This design was run with a modified .lib file in place of the original IHP SG13G2 PDK's. Gate delays, capacitances and power were changed (see the excerpt below), so these are not the results of the original IHP SG13G2. The PDK's .lef, .gds and wire RC files are unchanged.

$ cat src/rtl/hazard_scoreboard_unit.sv
// hazard_scoreboard_unit
// ID-stage hazard unit built around a per-register countdown scoreboard.
// Each architectural register (except r0) holds the number of bubbles still
// owed to a consumer of its pending result, plus a flag marking the producer
// as a load. RAW hazards stall PC/IF_ID and zero the ID controls. Taken
// jumps/branches resolved in ID squash FLUSH_SLOTS fetched instructions.
//
// Ports:
//   Clk, Reset_n             clock (rising edge), async active-low reset
//   ID_Rs/ID_Rt, ID_UsesRs/Rt  source registers of the ID instruction and read flags
//   ID_Rd, ID_RegWrite       destination and write flag of the ID instruction
//   ID_IsLoad                ID instruction is a load
//   ID_IsCtrl                ID instruction consumes registers in ID (branch, jr)
//   ID_Jump/JumpReg/BranchTaken  taken control transfer in ID
//   PCWrite, IF_ID_Write     PC / IF_ID write enables
//   ControlEn                1 = pass ID controls, 0 = bubble
//   IF_ID_Flush              clear IF_ID at next edge
//   StallCycles              saturating count of hazard-stall cycles
module hazard_scoreboard_unit #(
    parameter int unsigned AW               = 5,
    parameter int unsigned RESULT_LAT       = 2,
    parameter int unsigned FWD_EN           = 1,
    parameter int unsigned LOAD_USE_BUBBLES = 1,
    parameter int unsigned FLUSH_SLOTS      = 1,
    parameter int unsigned CNT_W            = 32
) (
    input  logic             Clk,
    input  logic             Reset_n,
    input  logic [AW-1:0]    ID_Rs,
    input  logic [AW-1:0]    ID_Rt,
    input  logic             ID_UsesRs,
    input  logic             ID_UsesRt,
    input  logic [AW-1:0]    ID_Rd,
    input  logic             ID_RegWrite,
    input  logic             ID_IsLoad,
    input  logic             ID_IsCtrl,
    input  logic             ID_Jump,
    input  logic             ID_JumpReg,
    input  logic             ID_BranchTaken,
    output logic             PCWrite,
    output logic             IF_ID_Write,
    output logic             ControlEn,
    output logic             IF_ID_Flush,
    output logic [CNT_W-1:0] StallCycles
);

    localparam int unsigned NumRegs = 2 ** AW;
    localparam int unsigned CW      = (RESULT_LAT > 0) ? $clog2(RESULT_LAT + 1) : 1;
    localparam int unsigned FW      = (FLUSH_SLOTS > 1) ? $clog2(FLUSH_SLOTS) : 1;

    localparam logic [CW-1:0] LatVal    = CW'(RESULT_LAT);
    // A load result is forwardable once its countdown has fallen to this value.
    localparam logic [CW-1:0] LdThresh  = CW'(RESULT_LAT - LOAD_USE_BUBBLES);
    localparam logic [FW-1:0] FlushInit = FW'(FLUSH_SLOTS - 1);
    localparam logic          FwdOn     = (FWD_EN != 0);
    localparam logic          MultiSlot = (FLUSH_SLOTS > 1);

    typedef enum logic [0:0] {StRun, StFlush} state_e;

    logic [CW-1:0]      r_cnt [NumRegs];
    logic [NumRegs-1:0] r_ld;
    state_e             r_state;
    logic [FW-1:0]      r_flush_cnt;
    logic [CNT_W-1:0]   r_stall_cnt;

    logic [CW-1:0] w_cnt_rs;
    logic [CW-1:0] w_cnt_rt;
    logic          w_busy_rs;
    logic          w_busy_rt;
    logic          w_hazard;
    logic          w_taken;
    logic          w_issue;

    // Hazard check always sees the pre-edge scoreboard, so an instruction that
    // reads and writes the same register waits on the older producer.
    always_comb begin
        w_cnt_rs  = r_cnt[ID_Rs];
        w_cnt_rt  = r_cnt[ID_Rt];
        w_busy_rs = ID_UsesRs && (ID_Rs != '0) && (w_cnt_rs != '0) &&
                    (ID_IsCtrl || !FwdOn || (r_ld[ID_Rs] && (w_cnt_rs > LdThresh)));
        w_busy_rt = ID_UsesRt && (ID_Rt != '0) && (w_cnt_rt != '0) &&
                    (ID_IsCtrl || !FwdOn || (r_ld[ID_Rt] && (w_cnt_rt > LdThresh)));
        w_hazard  = w_busy_rs | w_busy_rt;
        w_taken   = ID_Jump | ID_JumpReg | ID_BranchTaken;
    end

    always_comb begin
        PCWrite     = 1'b0;
        IF_ID_Write = 1'b0;
        ControlEn   = 1'b0;
        IF_ID_Flush = 1'b0;
        if (Reset_n) begin
            unique case (r_state)
                StFlush: begin
                    // Squash slot: keep fetching, but the ID content is dead.
                    PCWrite     = 1'b1;
                    IF_ID_Write = 1'b1;
                    IF_ID_Flush = 1'b1;
                end
                default: begin
                    if (w_hazard) begin
                        // Hold everything; jr/branch wait here for operands.
                    end else if (w_taken) begin
                        PCWrite     = 1'b1;
                        ControlEn   = 1'b1;
                        IF_ID_Flush = 1'b1;
                    end else begin
                        PCWrite     = 1'b1;
                        IF_ID_Write = 1'b1;
                        ControlEn   = 1'b1;
                    end
                end
            endcase
        end
    end

    assign w_issue     = ControlEn && ID_RegWrite && (ID_Rd != '0);
    assign StallCycles = r_stall_cnt;

    always_ff @(posedge Clk or negedge Reset_n) begin
        if (!Reset_n) begin
            for (int i = 0; i < NumRegs; i++) begin
                r_cnt[i] <= '0;
            end
            r_ld        <= '0;
            r_state     <= StRun;
            r_flush_cnt <= '0;
            r_stall_cnt <= '0;
        end else begin
            // Scoreboard: newest producer overwrites any older entry (WAW).
            for (int i = 1; i < NumRegs; i++) begin
                if (w_issue && (ID_Rd == AW'(i))) begin
                    r_cnt[i] <= LatVal;
                    r_ld[i]  <= ID_IsLoad;
                end else if (r_cnt[i] != '0) begin
                    r_cnt[i] <= r_cnt[i] - CW'(1);
                end
            end

            unique case (r_state)
                StFlush: begin
                    if (r_flush_cnt == FW'(1)) begin
                        r_state <= StRun;
                    end
                    r_flush_cnt <= r_flush_cnt - FW'(1);
                end
                default: begin
                    if (w_hazard) begin
                        if (r_stall_cnt != '1) begin
                            r_stall_cnt <= r_stall_cnt + CNT_W'(1);
                        end
                    end else if (w_taken && MultiSlot) begin
                        r_state     <= StFlush;
                        r_flush_cnt <= FlushInit;
                    end
                end
            endcase
        end
    end

endmodule

$ cat config.mk
export PLATFORM = ihp-sg13g2
export DESIGN_NAME = hazard_scoreboard_unit
export DESIGN_NICKNAME = d
export VERILOG_FILES = /design/src/rtl/hazard_scoreboard_unit.sv
export SDC_FILE = /design/constraint.sdc
export NUM_CORES = 1
export LEC_CHECK = 0
export BUFFER_PORTS_ARGS = -buffer_cell sg13g2_buf_2
export CAP_MARGIN = 10
export CORE_ASPECT_RATIO = 1.75
export CORE_MARGIN = 35
export CORE_UTILIZATION = 29
export DETAILED_ROUTE_END_ITERATION = 12
export LIB_FILES = /design/modified/sg13g2_stdcell_typ_1p20V_25C.lib
export PLACE_DENSITY = 0.46
export REMOVE_ABC_BUFFERS = 1
export SLEW_MARGIN = 20
export SYNTH_ARGS = -nofsm -noshare
export SYNTH_HDL_FRONTEND = slang
export SYNTH_SLANG_ARGS = --single-unit
$ cat constraint.sdc
create_clock -name Clk -period 1.7 [get_ports Clk]
set_clock_uncertainty 0.05 [all_clocks]
set_input_delay 0.34 -clock Clk [delete_from_list [all_inputs] [get_ports Clk]]
set_output_delay 0.34 -clock Clk [all_outputs]
set_load 0.02 [all_outputs]
$ cat ihp-sg13g2_excerpts/config.mk
# Excerpt of ihp-sg13g2/config.mk
# The design's config.mk overrides what is set with ?=.
export DONT_USE_CELLS += \
sg13g2_lgcp_1 \
sg13g2_sighold \
sg13g2_slgcp_1 \
sg13g2_dfrbp_2
export IO_PLACER_V ?= Metal2
export IO_PLACER_H ?= Metal3
export CORE_MARGIN ?= 17.5
export PLACE_DENSITY ?= 0.65
export MIN_ROUTING_LAYER    ?= Metal2
export MAX_ROUTING_LAYER    ?= Metal5
$ cat ihp-sg13g2_excerpts/tech.lef
# Excerpt of ihp-sg13g2/lef/sg13g2_tech.lef
LAYER Metal2
  TYPE ROUTING ;
  DIRECTION VERTICAL ;
  PITCH 0.48 ;
  WIDTH 0.20 ;
END Metal2
LAYER Metal3
  TYPE ROUTING ;
  DIRECTION HORIZONTAL ;
  PITCH 0.42 ;
  WIDTH 0.20 ;
END Metal3
LAYER Metal4
  TYPE ROUTING ;
  DIRECTION VERTICAL ;
  PITCH 0.48 ;
  WIDTH 0.20 ;
END Metal4
LAYER Metal5
  TYPE ROUTING ;
  DIRECTION HORIZONTAL ;
  PITCH 0.42 ;
  WIDTH 0.20 ;
END Metal5
# Excerpt of ihp-sg13g2/lef/sg13g2_stdcell.lef
SITE CoreSite
  CLASS CORE ;
  SIZE 0.48 BY 3.78 ;
END CoreSite
$ cat ihp-sg13g2_excerpts/setRC.tcl
# Excerpt of ihp-sg13g2/setRC.tcl
# kohm/um and pF/um, for estimates until the routed wires are extracted.
set_layer_rc -layer Metal2 -resistance 2.53519E-03 -capacitance 1.69121E-04
set_layer_rc -layer Metal3 -resistance 1.54329E-03 -capacitance 1.82832E-04
set_layer_rc -layer Metal4 -resistance 6.31424E-04 -capacitance 1.66454E-04
set_layer_rc -layer Metal5 -resistance 6.84051E-04 -capacitance 8.57431E-05
set_wire_rc -signal -resistance 2.07259E-03 -capacitance 1.73072E-04
set_wire_rc -clock -resistance 2.48603E-03 -capacitance 1.44812E-04
$ cat ihp-sg13g2_excerpts/modified/cells.lib
/* Modified .lib (not the original IHP SG13G2 values) */
/* Excerpt of the modified library that the flow read. Cells: for some kinds of gate, the type with
   the most total area after synthesis (run 1). Some cells of the worst setup path after synthesis
   (run 1) are included. Some of that path's arcs have their delay table, with only the index points
   near the path's slews and loads. Where several tables fit an arc's edges, the slowest sets its
   delay; tables that set no delay on this path are left out. The other tables are samples, cut to
   their first index points. Everything else is left out. */
/* /design/modified/sg13g2_stdcell_typ_1p20V_25C.lib (modified) */
library (sg13g2_stdcell_typ_1p20V_25C) {
  delay_model : table_lookup;
  capacitive_load_unit (1,pf);
  leakage_power_unit : "1pW";
  time_unit : "1ns";
  voltage_unit : "1V";
  nom_voltage : 1.2;
  power_lut_template (POWER_7x7ds1) {
    variable_1 : input_transition_time;
    variable_2 : total_output_net_capacitance;
  }
  lu_table_template (TIMING_DELAY_7x7ds1) {
    variable_1 : input_net_transition;
    variable_2 : total_output_net_capacitance;
  }
  power_lut_template (passive_POWER_7x1ds1) {
    variable_1 : input_transition_time;
  }
  cell (sg13g2_a21oi_1) {
    area : 9.072;
    cell_leakage_power : 133.938;
    pin (Y) {
      direction : "output";
      function : "!((A1*A2)+B1)";
      max_capacitance : 0.3;
    }
    pin (A1) {
      direction : "input";
      capacitance : 0.00364684;
    }
    pin (A2) {
      direction : "input";
      capacitance : 0.00368988;
    }
    pin (B1) {
      direction : "input";
      capacitance : 0.00348273;
    }
  }
  cell (sg13g2_a22oi_1) {
    area : 10.8486;
    pin (Y) {
      direction : "output";
      function : "!((A1*A2)+(B1*B2))";
      max_capacitance : 0.3;
      timing () {
        related_pin : "B1";
        timing_sense : negative_unate;
        timing_type : combinational;
        when : "(A1 * !A2)";
        cell_rise (TIMING_DELAY_7x7ds1) {
          index_1 ("0.0186, 0.0966");
          index_2 ("0.001, 0.0234");
          values ( \
            "0.0478902, 0.158999", \
            "0.0735786, 0.189191" \
          );
        }
      }
    }
    pin (A1) {
      direction : "input";
      capacitance : 0.00375537;
    }
    pin (A2) {
      direction : "input";
      capacitance : 0.00374578;
    }
    pin (B1) {
      direction : "input";
      capacitance : 0.00367582;
    }
    pin (B2) {
      direction : "input";
      capacitance : 0.00364862;
    }
  }
  cell (sg13g2_and2_1) {
    area : 9.072;
    cell_leakage_power : 286.229;
    pin (X) {
      direction : "output";
      function : "(A*B)";
      max_capacitance : 0.3;
      timing () {
        related_pin : "A";
        timing_sense : positive_unate;
        timing_type : combinational;
        cell_rise (TIMING_DELAY_7x7ds1) {
          index_1 ("0.0186, 0.0966");
          index_2 ("0.001, 0.0234, 0.039");
          values ( \
            "0.0464082, 0.0945574, 0.125149", \
            "0.068941, 0.117772, 0.14831" \
          );
        }
      }
    }
    pin (A) {
      direction : "input";
      capacitance : 0.0030765;
    }
    pin (B) {
      direction : "input";
      capacitance : 0.00306871;
    }
  }
  cell (sg13g2_buf_2) {
    area : 9.072;
    pin (X) {
      direction : "output";
      function : "A";
      max_capacitance : 0.6;
      timing () {
        related_pin : "A";
        timing_sense : positive_unate;
        timing_type : combinational;
        cell_rise (TIMING_DELAY_7x7ds1) {
          index_1 ("0.0186, 0.0966");
          index_2 ("0.001, 0.0468, 0.078");
          values ( \
            "0.0381264, 0.0858174, 0.115578", \
            "0.0635857, 0.112012, 0.141739" \
          );
        }
      }
    }
    pin (A) {
      direction : "input";
      capacitance : 0.00293357;
    }
  }
  cell (sg13g2_buf_4) {
    area : 14.5152;
    pin (X) {
      direction : "output";
      function : "A";
      max_capacitance : 1.2;
      timing () {
        related_pin : "A";
        timing_sense : positive_unate;
        timing_type : combinational;
        cell_rise (TIMING_DELAY_7x7ds1) {
          index_1 ("0.0186, 0.0966");
          index_2 ("0.001, 0.0936");
          values ( \
            "0.0481866, 0.099601", \
            "0.0765422, 0.128761" \
          );
        }
      }
    }
    pin (A) {
      direction : "input";
      capacitance : 0.00414641;
    }
  }
  cell (sg13g2_buf_8) {
    area : 23.5872;
    cell_leakage_power : 1475.43;
    pin (X) {
      direction : "output";
      function : "A";
      max_capacitance : 2.4;
    }
    pin (A) {
      direction : "input";
      capacitance : 0.00959367;
    }
  }
  cell (sg13g2_dfrbpq_1) {
    area : 48.9888;
    cell_leakage_power : 1082.29;
    pin (Q) {
      direction : "output";
      function : "IQ";
      max_capacitance : 0.3;
      timing () {
        related_pin : "CLK";
        timing_sense : non_unate;
        timing_type : rising_edge;
        cell_rise (TIMING_DELAY_7x7ds1) {
          index_1 ("0.0186, 0.0966");
          index_2 ("0.001, 0.0234");
          values ( \
            "0.140681, 0.1994", \
            "0.174495, 0.233732" \
          );
        }
      }
    }
    pin (CLK) {
      direction : "input";
      capacitance : 0.0034344;
      internal_power () {
        rise_power (passive_POWER_7x1ds1) {
          index_1 ("0.0186, 0.0966, 0.174");
          values ( \
            "0.00618621, 0.00596988, 0.00598466" \
          );
        }
      }
    }
    pin (D) {
      direction : "input";
      capacitance : 0.00176033;
    }
    pin (RESET_B) {
      direction : "input";
      capacitance : 0.00630746;
    }
    ff (IQ,IQN) {
      clear : "RESET_B'";
      clocked_on : "CLK";
      next_state : "D";
    }
  }
  cell (sg13g2_inv_1) {
    area : 5.4432;
    cell_leakage_power : 92.6147;
    pin (Y) {
      direction : "output";
      function : "!(A)";
      max_capacitance : 0.3;
      timing () {
        related_pin : "A";
        timing_sense : negative_unate;
        timing_type : combinational;
        cell_rise (TIMING_DELAY_7x7ds1) {
          index_1 ("0.0186, 0.0966");
          index_2 ("0.001, 0.0234, 0.039");
          values ( \
            "0.0146009, 0.0602768, 0.0909773", \
            "0.0282817, 0.0904391, 0.122363" \
          );
        }
      }
    }
    pin (A) {
      direction : "input";
      capacitance : 0.00326889;
    }
  }
  cell (sg13g2_mux4_1) {
    area : 38.1024;
    cell_leakage_power : 1018.3;
    pin (X) {
      direction : "output";
      function : "(A0*(!S0*!S1))+(A1*(S0*!S1))+(A2*(!S0*S1))+(A3*(S0*S1))";
      max_capacitance : 0.3;
      timing () {
        related_pin : "S0";
        timing_sense : negative_unate;
        timing_type : combinational;
        when : "(A2 * !A3 * S1)";
        cell_fall (TIMING_DELAY_7x7ds1) {
          index_1 ("0.0186, 0.0966, 0.174");
          index_2 ("0.001, 0.0234");
          values ( \
            "0.132488, 0.18753", \
            "0.159411, 0.214357", \
            "0.176586, 0.231472" \
          );
        }
      }
      internal_power () {
        related_pin : "S1";
        rise_power (POWER_7x7ds1) {
          index_1 ("0.0186, 0.0966, 0.174");
          index_2 ("0.001, 0.0234");
          values ( \
            "0.00780829, 0.00812245", \
            "0.00811636, 0.00849688", \
            "0.00840191, 0.00868972" \
          );
        }
      }
    }
    pin (A0) {
      direction : "input";
      capacitance : 0.00383971;
    }
    pin (A1) {
      direction : "input";
      capacitance : 0.00380844;
    }
    pin (A2) {
      direction : "input";
      capacitance : 0.00383785;
    }
    pin (A3) {
      direction : "input";
      capacitance : 0.00392308;
    }
    pin (S0) {
      direction : "input";
      capacitance : 0.0113833;
    }
    pin (S1) {
      direction : "input";
      capacitance : 0.00692491;
    }
  }
  cell (sg13g2_nand2_1) {
    area : 7.2576;
    cell_leakage_power : 102.369;
    pin (Y) {
      direction : "output";
      function : "!(A*B)";
      max_capacitance : 0.3;
      internal_power () {
        related_pin : "B";
        rise_power (POWER_7x7ds1) {
          index_1 ("0.0186, 0.0966, 0.174");
          index_2 ("0.001, 0.0234, 0.039");
          values ( \
            "0.00163043, 0.00175375, 0.00173312", \
            "0.00150292, 0.00163996, 0.00164431", \
            "0.00160016, 0.00158842, 0.00161944" \
          );
        }
      }
    }
    pin (A) {
      direction : "input";
      capacitance : 0.00317452;
    }
    pin (B) {
      direction : "input";
      capacitance : 0.00327593;
    }
  }
  cell (sg13g2_nand2b_1) {
    area : 9.072;
    pin (Y) {
      direction : "output";
      function : "!(!A_N*B)";
      max_capacitance : 0.3;
      timing () {
        related_pin : "A_N";
        timing_sense : positive_unate;
        timing_type : combinational;
        cell_fall (TIMING_DELAY_7x7ds1) {
          index_1 ("0.0186, 0.0966");
          index_2 ("0.001, 0.0234");
          values ( \
            "0.0407227, 0.103146", \
            "0.0616578, 0.124467" \
          );
        }
      }
    }
    pin (A_N) {
      direction : "input";
      capacitance : 0.0024664;
    }
    pin (B) {
      direction : "input";
      capacitance : 0.00332791;
    }
  }
  cell (sg13g2_nor2b_1) {
    area : 9.072;
    cell_leakage_power : 194.084;
    pin (Y) {
      direction : "output";
      function : "!(A+!B_N)";
      max_capacitance : 0.3;
      timing () {
        related_pin : "A";
        timing_sense : negative_unate;
        timing_type : combinational;
        cell_rise (TIMING_DELAY_7x7ds1) {
          index_1 ("0.0186, 0.0966");
          index_2 ("0.001, 0.0234, 0.039");
          values ( \
            "0.0257851, 0.122704, 0.188527", \
            "0.0425255, 0.148453, 0.214359" \
          );
        }
      }
    }
    pin (A) {
      direction : "input";
      capacitance : 0.00312812;
    }
    pin (B_N) {
      direction : "input";
      capacitance : 0.00242455;
    }
  }
  cell (sg13g2_o21ai_1) {
    area : 9.072;
    cell_leakage_power : 331.797;
    pin (Y) {
      direction : "output";
      function : "!((A1+A2)*B1)";
      max_capacitance : 0.3;
      timing () {
        related_pin : "B1";
        timing_sense : negative_unate;
        timing_type : combinational;
        when : "(!A1 * A2)";
        cell_rise (TIMING_DELAY_7x7ds1) {
          index_1 ("0.0186, 0.0966");
          index_2 ("0.001, 0.0234");
          values ( \
            "0.0170373, 0.067511", \
            "0.0324948, 0.0957164" \
          );
        }
      }
    }
    pin (A1) {
      direction : "input";
      capacitance : 0.0047876;
    }
    pin (A2) {
      direction : "input";
      capacitance : 0.00474365;
    }
    pin (B1) {
      direction : "input";
      capacitance : 0.00455767;
    }
  }
  cell (sg13g2_or2_1) {
    area : 9.072;
    cell_leakage_power : 151.661;
    pin (X) {
      direction : "output";
      function : "(A+B)";
      max_capacitance : 0.3;
      timing () {
        related_pin : "A";
        timing_sense : positive_unate;
        timing_type : combinational;
        cell_rise (TIMING_DELAY_7x7ds1) {
          index_1 ("0.0186, 0.0966, 0.174");
          index_2 ("0.001, 0.0234, 0.039");
          values ( \
            "0.0326927, 0.0709578, 0.0961489", \
            "0.0542476, 0.0928162, 0.118038", \
            "0.0681483, 0.107221, 0.132419" \
          );
        }
      }
    }
    pin (A) {
      direction : "input";
      capacitance : 0.00301187;
    }
    pin (B) {
      direction : "input";
      capacitance : 0.00280249;
    }
  }
  cell (sg13g2_xor2_1) {
    area : 14.5152;
    cell_leakage_power : 245.807;
    pin (X) {
      direction : "output";
      function : "(A^B)";
      max_capacitance : 0.3;
      timing () {
        related_pin : "A";
        timing_sense : non_unate;
        timing_type : combinational;
        cell_rise (TIMING_DELAY_7x7ds1) {
          index_1 ("0.0186, 0.0966, 0.174");
          index_2 ("0.001, 0.0234");
          values ( \
            "0.0352357, 0.1144", \
            "0.0524038, 0.13426", \
            "0.06291, 0.150978" \
          );
        }
      }
    }
    pin (A) {
      direction : "input";
      capacitance : 0.00545801;
    }
    pin (B) {
      direction : "input";
      capacitance : 0.00487883;
    }
  }
}
Results with the modified .lib:
The excerpt's cells in the synthesized netlist (run 1):

Cells by type
* dfrbpq_1: count 127, total area 6221.6 µm²
* mux4_1: count 43, total area 1638.4 µm²
* nand2_1: count 83, total area 602.4 µm²
* and2_1: count 40, total area 362.9 µm²
* nor2b_1: count 40, total area 362.9 µm²
* xor2_1: count 20, total area 290.3 µm²
* buf_8: count 8, total area 188.7 µm²
* buf_4: count 9, total area 130.6 µm²
* inv_1: count 17, total area 92.5 µm²
* a21oi_1: count 10, total area 90.7 µm²
* o21ai_1: count 10, total area 90.7 µm²
* buf_2: count 7, total area 63.5 µm²
* or2_1: count 7, total area 63.5 µm²
* nand2b_1: count 6, total area 54.4 µm²
* a22oi_1: count 2, total area 21.7 µm²
* other types (18): count 196, total area 2511.1 µm²
* all cells: count 625, total area 12786.0 µm²

Cell delays on the worst setup path before layout (run 1):

No wires, ideal clock.

* path type: input to output
* arrival at the input port: 0.3400 ns

Arc by arc
* buf_8: timing arc A->X, edges rise->rise, slew at the input 0.0000 ns, fanout 8, output load 0.0995 pF, cell delay 0.0580 ns
* buf_16: timing arc A->X, edges rise->rise, slew at the input 0.0418 ns, fanout 10, output load 0.1164 pF, cell delay 0.0613 ns
* mux4_1: timing arc S0->X, edges rise->fall, slew at the input 0.0295 ns, fanout 1, output load 0.0039 pF, cell delay 0.1433 ns
* mux4_1: timing arc A3->X, edges fall->fall, slew at the input 0.0280 ns, fanout 1, output load 0.0024 pF, cell delay 0.1228 ns
* nand2b_1: timing arc A_N->Y, edges fall->fall, slew at the input 0.0250 ns, fanout 1, output load 0.0044 pF, cell delay 0.0520 ns
* o21ai_1: timing arc B1->Y, edges fall->rise, slew at the input 0.0302 ns, fanout 1, output load 0.0034 pF, cell delay 0.0250 ns
* nand4_1: timing arc D->Y, edges rise->fall, slew at the input 0.0487 ns, fanout 1, output load 0.0035 pF, cell delay 0.0735 ns
* a22oi_1: timing arc B1->Y, edges fall->rise, slew at the input 0.0509 ns, fanout 1, output load 0.0043 pF, cell delay 0.0753 ns
* buf_4: timing arc A->X, edges rise->rise, slew at the input 0.0676 ns, fanout 3, output load 0.0389 pF, cell delay 0.0872 ns
* buf_16: timing arc A->X, edges rise->rise, slew at the input 0.0384 ns, fanout 10, output load 0.0518 pF, cell delay 0.0514 ns
* buf_2: timing arc A->X, edges rise->rise, slew at the input 0.0188 ns, fanout 10, output load 0.0299 pF, cell delay 0.0683 ns
* a21oi_1: timing arc A1->Y, edges rise->fall, slew at the input 0.0484 ns, fanout 1, output load 0.0030 pF, cell delay 0.0502 ns
* nor2b_1: timing arc A->Y, edges fall->rise, slew at the input 0.0388 ns, fanout 1, output load 0.0200 pF, cell delay 0.1143 ns

* arrival: 1.3226 ns
* data required time: 1.3100 ns
* path slack: -0.0126 ns

Results with the modified .lib:
==> results of run 1 <==
kinds of logic (layout without fill, tap and decap cells):
kind of cell,Yosys count,count (layout),share of synthesized area
and+or+nand+nor,294,294,0.206
DFF,127,127,0.487
muxes,87,87,0.191
buffers and inverters,57,266,0.0582
xor gates and xnor gates,31,31,0.0352
AOI/OAI and AO/OA,29,29,0.0234
worst paths after layout:
kind,start,cells past startpoint,endpoint,slack [ns]
hold reg to reg,r_flush_cnt,1,r_state,0.17
setup / recovery,ID_Rt[1],13,IF_ID_Flush,0.01
min in group asynchronous,Reset_n,1,StallCycles[15],0.22
max in group asynchronous,Reset_n,5,r_ld[31],0.62
setup reg to reg,r_cnt[39],12,StallCycles[2],0.24
hold / removal,r_flush_cnt,1,r_state,0.17
power by group:
part / switching, mW / internal, mW
logic: 0.373 / 0.399
clock network: 1.27 / 2.84
registers: 0.147 / 2.41
per-layer routing:
| layer | GRT usage | up-vias |
|---|---|---|
| Metal5 | 0 | - |
| Metal2 | 0.126 | 2601 |
| Metal4 | 0.00450 | 0 |
| Metal1 | - | 2801 |
| Metal3 | 0.0742 | 110 |
placed cells by master, fill, tap and decap left out, types with 15 or more instances in the layout:
master      n
mux2_1     44
buf_4      19
nor4_1     21
xor2_1     20
nor2b_1    40
nor3_1     22
buf_2      71
buf_16     21
dfrbpq_2   15
buf_8      46
and2_1     39
nand2_1    83
dfrbpq_1  112
mux4_1     43
inv_1      18
buf_1      91
nand3_1    40
what timing repair did:
item,4_1_cts,5_1_grt
gates resized for setup,31,7
hold endpoints to repair,0,0
setup buffers,4,5
endpoints found under the setup margin,4,4
cloned,0,0
pin swaps,9,9
flip-flops by register name, summed over array words and instances, names as in the netlist:
name / count
StallCycles: 32
r_cnt: 62
r_state: 1
r_ld: 31
r_flush_cnt: 1
worst register-to-register path, stage delays in order, from the launching register on:
cell      delay, ns
dfrbpq_1       0.20
mux4_1         0.14
mux2_1         0.08
a21oi_1        0.05
or2_1          0.07
a221oi_1       0.14
a22oi_1        0.10
buf_8          0.08
buf_1          0.05
buf_1          0.06
buf_1          0.10
nor4_1         0.16
xor2_1         0.08
area by class of cell:
cell class,count,area [sq um],share of cell area
timing repair buffer,199,2110,0.134
inverter,17,92.5,0.00585
sequential,127,6250,0.395
multi-input combinational,441,5860,0.370
clock inverter,1,5.44,0.000344
clock buffer,49,1500,0.0950
per-stage QoR:
stage,TNS (ns),hold slack [ns],cell area [sq um],util
floorplan,-79.48,0.156,12100,-
global placement,-3.29,0.167,14000,0.325
detailed placement,-13.21,0.160,14000,0.325
CTS,-0.0110,0.171,15700,0.365
global route,-0.260,0.183,15800,0.367
finish,0,0.168,15800,0.367
==> results.ini, run 1 <==
[timing]
fmax_ghz = 0.593
hold_violations = 0
post-route-period-util = 0.992
slew_headroom = 0.858
setup_viol = 0
setup_slack_ns = 0.0140
tightest_slew_ns = 0.356
period_minus_slack_ns = 1.69
drv_fanout = 1
rsz0062_at_grt = true
drv_slew = 0

[detailed_routing]
wl_metal2_mm = 15.8
vias = 5512
wl_metal4_mm = 1.32
dr.max_layer_used = Metal4
drt_iter0_markers = 329
firstDrtPassIters = 4
ant_nets = 0
wl_metal3_mm = 12.1
wl_per_cell_um = 35.1
drt-total-wl_mm = 29.3
vias_per_cell = 6.61
drc = 0

[die]
start_util = 0.297
ios = 61
chipHeight_um = 348
core-area_sq_um = 43100
die_w_um = 229
placementRows = 72
n_tap_cell = 0
die_area_sq_um = 79500

[clock_network]
clkLatencyLatePin_ns = 0.25
cts-hold-fix-buffers = 0
tritoncts = built
clkSinkCount = 127
cts_root_buf = buf_8
htree_levels = 5
clk_pin_slew_ns = 0.02
numCtsBuffers = 49
cts_buffer_depth = 3

[synth]
netlist_area_sq_um = 12800
yosysSeqAreaShare = 0.487
syn_avg_cell_area_sq_um = 20.5
yosys_warnings = 1
synthCells = 625
synth_top_area_cell = dfrbpq_1
ys_top_cells_by_count = dfrbpq_1, nand2_1, mux2_1
synthDistinctLibCells = 33
synth_top_flop_cell = dfrbpq_1
netlist.area_leader.share = 0.487
yosysMostFrequentCell = dfrbpq_1
ys_ff_latch = 127
ys_top_cells_by_area = dfrbpq_1, mux4_1, mux2_1, nand2_1, and2_1

[place]
globalplace.congestion = 0.536
place_ws_ns = -0.215
portBuffers = 60
dp_hpwl_mm = 23.4
dp_cells = 775

[flow_run]
maxCapViolations = 0

[global_routing]
grt-ovfl-total = 0
grt_max_degree = 17
first_global_vias = 5814
grt_usage = 0.0498
antenna_found_initial = 0
grt_pass1_wl_mm = 44.2

[critical_path]
slowest_delay_ns = 0.16
cpMaxStageDelayCell = mux4_1
cp_data_required_time_ns = 1.31
endpoint_kind = output pin
crit_fanout = 8
path_cells = buf_4 > buf_16 > buf_4 > mux4_1 > mux2_1 > mux2_1 > nor2_1 > o21ai_1 > a22oi_1 > buf_8 > a21oi_2 > nor2b_1 > buf_2
crit_family = buffers and inverters
arrival_ns = 1.30
path_buf_inv = 5
crit_type = in2out
start_kind = input pin

[layout]
num-nets-final = 860
stdcell_count = 834
drive_above_1_share = 0.217
antennaDiodeCount = 0
n_fill_cell = 2685
syn_to_final_growth_pct = 23.8

[hold_path]
hp-class = reg2reg

[power_and_ir_drop]
p_leak_nw = 4530
fin_total_pwr_mw = 7.44
p_per_area_nw_per_um2 = 470
vdd_drop_max_v = 0.00586

[status]
violations = fanout limit
status = complete, but fails checks

Power figures use the tool's default switching activity.
==> run 2, diff against run 1 <==
--- a/config.mk
+++ b/config.mk
@@ -5,14 +5,16 @@
 export SDC_FILE = /design/constraint.sdc
 export NUM_CORES = 1
 export LEC_CHECK = 0
+export ABC_AREA = 1
 export BUFFER_PORTS_ARGS = -buffer_cell sg13g2_buf_2
 export CAP_MARGIN = 10
 export CORE_ASPECT_RATIO = 1.75
 export CORE_MARGIN = 35
-export CORE_UTILIZATION = 29
+export CORE_UTILIZATION = 40
+export CTS_CLUSTER_DIAMETER = 30
 export DETAILED_ROUTE_END_ITERATION = 12
 export LIB_FILES = /design/modified/sg13g2_stdcell_typ_1p20V_25C.lib
-export PLACE_DENSITY = 0.46
+export PLACE_DENSITY = 0.59
 export REMOVE_ABC_BUFFERS = 1
 export SLEW_MARGIN = 20
 export SYNTH_ARGS = -nofsm -noshare
Results with the modified .lib:
==> run 2 against run 1 <==
Against the previous run: the flow still finishes with violations (fanout limit); combinational power grew 6.5%; register-to-register slack got worse by 0.05 ns; first-iteration DRC count increased by 65%; critical path depth is 3 higher; sequential power fell by 3%; clock-buffer cell count is the same; sequential share of layout area down 2.6 points; largest power group unchanged; highest routed layer is now Metal5.
==> results.ini, run 2 <==
[hold_path]
hold_depth = 1
whs_endpoint = r_flush_cnt
hp-class = reg2reg
min_from = r_flush_cnt

[layout]
stdcell_count = 1206
antennaDiodeCount = 0
drive_above_1_share = 0.171
layout_common_cells = nand2_1, dfrbpq_1, o21ai_1
num-nets-final = 1232
syn_to_final_growth_pct = 22.2
final_common_cell = nand2_1
top_register = r_cnt
fin_util = 0.497
largest_reg_flops = 62

[clock_network]
tritoncts = built
cts-hold-fix-buffers = 0
cts_buffer_depth = 3
numCtsBuffers = 49
clk_pin_slew_ns = 0.02
clkSinkCount = 127
cts_root_buf = buf_8
clkLatencyLatePin_ns = 0.25
htree_levels = 5

[detailed_routing]
vias = 7564
drt_iter0_markers = 543
drc = 0
ant_nets = 0
firstDrtPassIters = 5
vias_per_cell = 6.27
drt-total-wl_mm = 34.1
wl_per_cell_um = 28.2

[die]
ios = 61
die_area_sq_um = 66400
core-area_sq_um = 33900
start_util = 0.407
chipHeight_um = 316
die_w_um = 210
placementRows = 64
n_tap_cell = 0

[power_and_ir_drop]
p_per_area_nw_per_um2 = 439
vdd_drop_max_v = 0.00881
p_leak_nw = 2800
fin_total_pwr_mw = 7.39

[place]
dp_cells = 1155
place_ws_ns = -0.0773
globalplace.congestion = 0.524
dp_hpwl_mm = 27.4
portBuffers = 60

[global_routing]
first_global_vias = 7073
grt_max_degree = 17
grt_usage = 0.0680
grt-ovfl-total = 0
grt_pass1_wl_mm = 50.7
antenna_found_initial = 0

[timing]
drv_slew = 0
post-route-period-util = 0.958
hold_violations = 0
setup_slack_ns = 0.0711
period_minus_slack_ns = 1.63
drv_fanout = 1
setup_viol = 0
hold_slack_ns = 0.169
fmax_ghz = 0.614
slew_headroom = 0.920
tightest_slew_ns = 0.200

[synth]
ys_top_cells_by_count = nand2_1, dfrbpq_1, o21ai_1
syn_avg_cell_area_sq_um = 13.6
synth_top_area_cell = dfrbpq_1
netlist.area_leader.share = 0.451
ys_top_cells_by_area = dfrbpq_1, nand2_1, o21ai_1, inv_1, nand4_1
ys_ff_latch = 127
yosysMostFrequentCell = nand2_1
synth_top_flop_cell = dfrbpq_1
netlist_area_sq_um = 13800
yosysSeqAreaShare = 0.451
synthCells = 1013
yosys_warnings = 1
synthDistinctLibCells = 29

[critical_path]
r2r-end = StallCycles[16]
arrival_ns = 1.24
start_kind = input pin
path_cells = buf_2 > inv_1 > buf_1 > nand4_1 > nand3_1 > nand2_1 > nor2b_1 > nand2_1 > nor2b_1 > nor2_1 > nand2_1 > nand2_2 > nand2_2 > nand2_2 > a21oi_2 > buf_2
crit_type = in2out
cp_data_required_time_ns = 1.31
slowest_delay_ns = 0.14
crit_fanout = 6
regToRegStartpoint = StallCycles[0]
rr_worst_depth = 14
cpMaxStageDelayCell = buf_1
endpoint_kind = output pin
reg2reg_slack_ns = 0.19

[status]
status = complete, but fails checks
violations = fanout limit

[flow_run]
maxCapViolations = 0

## run 2: cell count changes after synthesis, moves of 12 or more
| cell | previous run | this run |
|---|---|---|
| nor2b_1 | 40 | 9 |
| nand2_1 | 83 | 231 |
| o21ai_1 | 10 | 123 |
| nand3_1 | 40 | 66 |
| a21oi_1 | 10 | 37 |
| buf_1 | 12 | 24 |
| nor3_1 | 22 | 8 |
| inv_1 | 17 | 122 |
| mux4_1 | 43 | 0 |
| mux2_1 | 44 | 0 |
| nor2_1 | 9 | 70 |
| nand4_1 | 11 | 61 |
| nor4_1 | 23 | 1 |
| nand2_2 | 0 | 21 |
## run 2: final cells by class
cell class / count / area, sq um
fill: 2081 / 17100
multi-input combinational: 712 / 6310
sequential: 127 / 6220
timing repair buffer: 193 / 2130
clock buffer: 49 / 1500
inverter: 124 / 684
clock inverter: 1 / 5.44
## run 2: worst max-delay path: cells and delay by family
family	cells	cell delay, ns
simple gates	11	0.50
buf+inv	4	0.32
compound gates	1	0.06
## run 2: power breakdown
part	switching, mW	total (mW)	internal (mW)
sequential	0.0972	2.48	2.38
clock	1.25	4.09	2.84
combinational	0.510	0.823	0.313
## run 2: routing by layer
| metal | global-route usage | routed length [um] | up-vias |
|---|---|---|---|
| Metal1 | - | - | 3803 |
| Metal2 | 0.189 | 18600 | 3461 |
| Metal3 | 0.0886 | 12800 | 296 |
| Metal4 | 0.00584 | 2700 | 4 |
| Metal5 | 0 | 11 | - |
## run 2: stage by stage
| step | setup TNS [ns] | cell area (sq um) |
|---|---|---|
| after floorplan | -109.55 | 13200 |
| after global placement | -2.44 | 15200 |
| after detailed placement | -3.43 | 15200 |
| after CTS | 0 | 16700 |
| after global routing | -0.0551 | 16900 |
| final | 0 | 16900 |
## run 2: cells by family after synthesis
logic type	share of synthesized area
buffers and inverters	0.0946
AND/OR/NAND/NOR	0.315
AO/OA/AOI/OAI	0.109
flip-flops	0.451
XOR/XNOR	0.0305
## run 2: timing repair
item / CTS / global route
gates resized for setup: 6 / 28
setup endpoints to repair: 3 / 4
pin swaps: 0 / 7
setup buffers: 0 / 2
## run 2: how the worst max path moves through the flow
stage	startpoint	endpoint
detailed placement	ID_Rs[0]	r_ld[20]
floorplan	ID_Rt[1]	r_cnt[0]
CTS	ID_Rt[1]	PCWrite
global route	ID_Rt[1]	IF_ID_Flush
global placement	ID_Rt[1]	PCWrite
finish	ID_IsCtrl	IF_ID_Flush
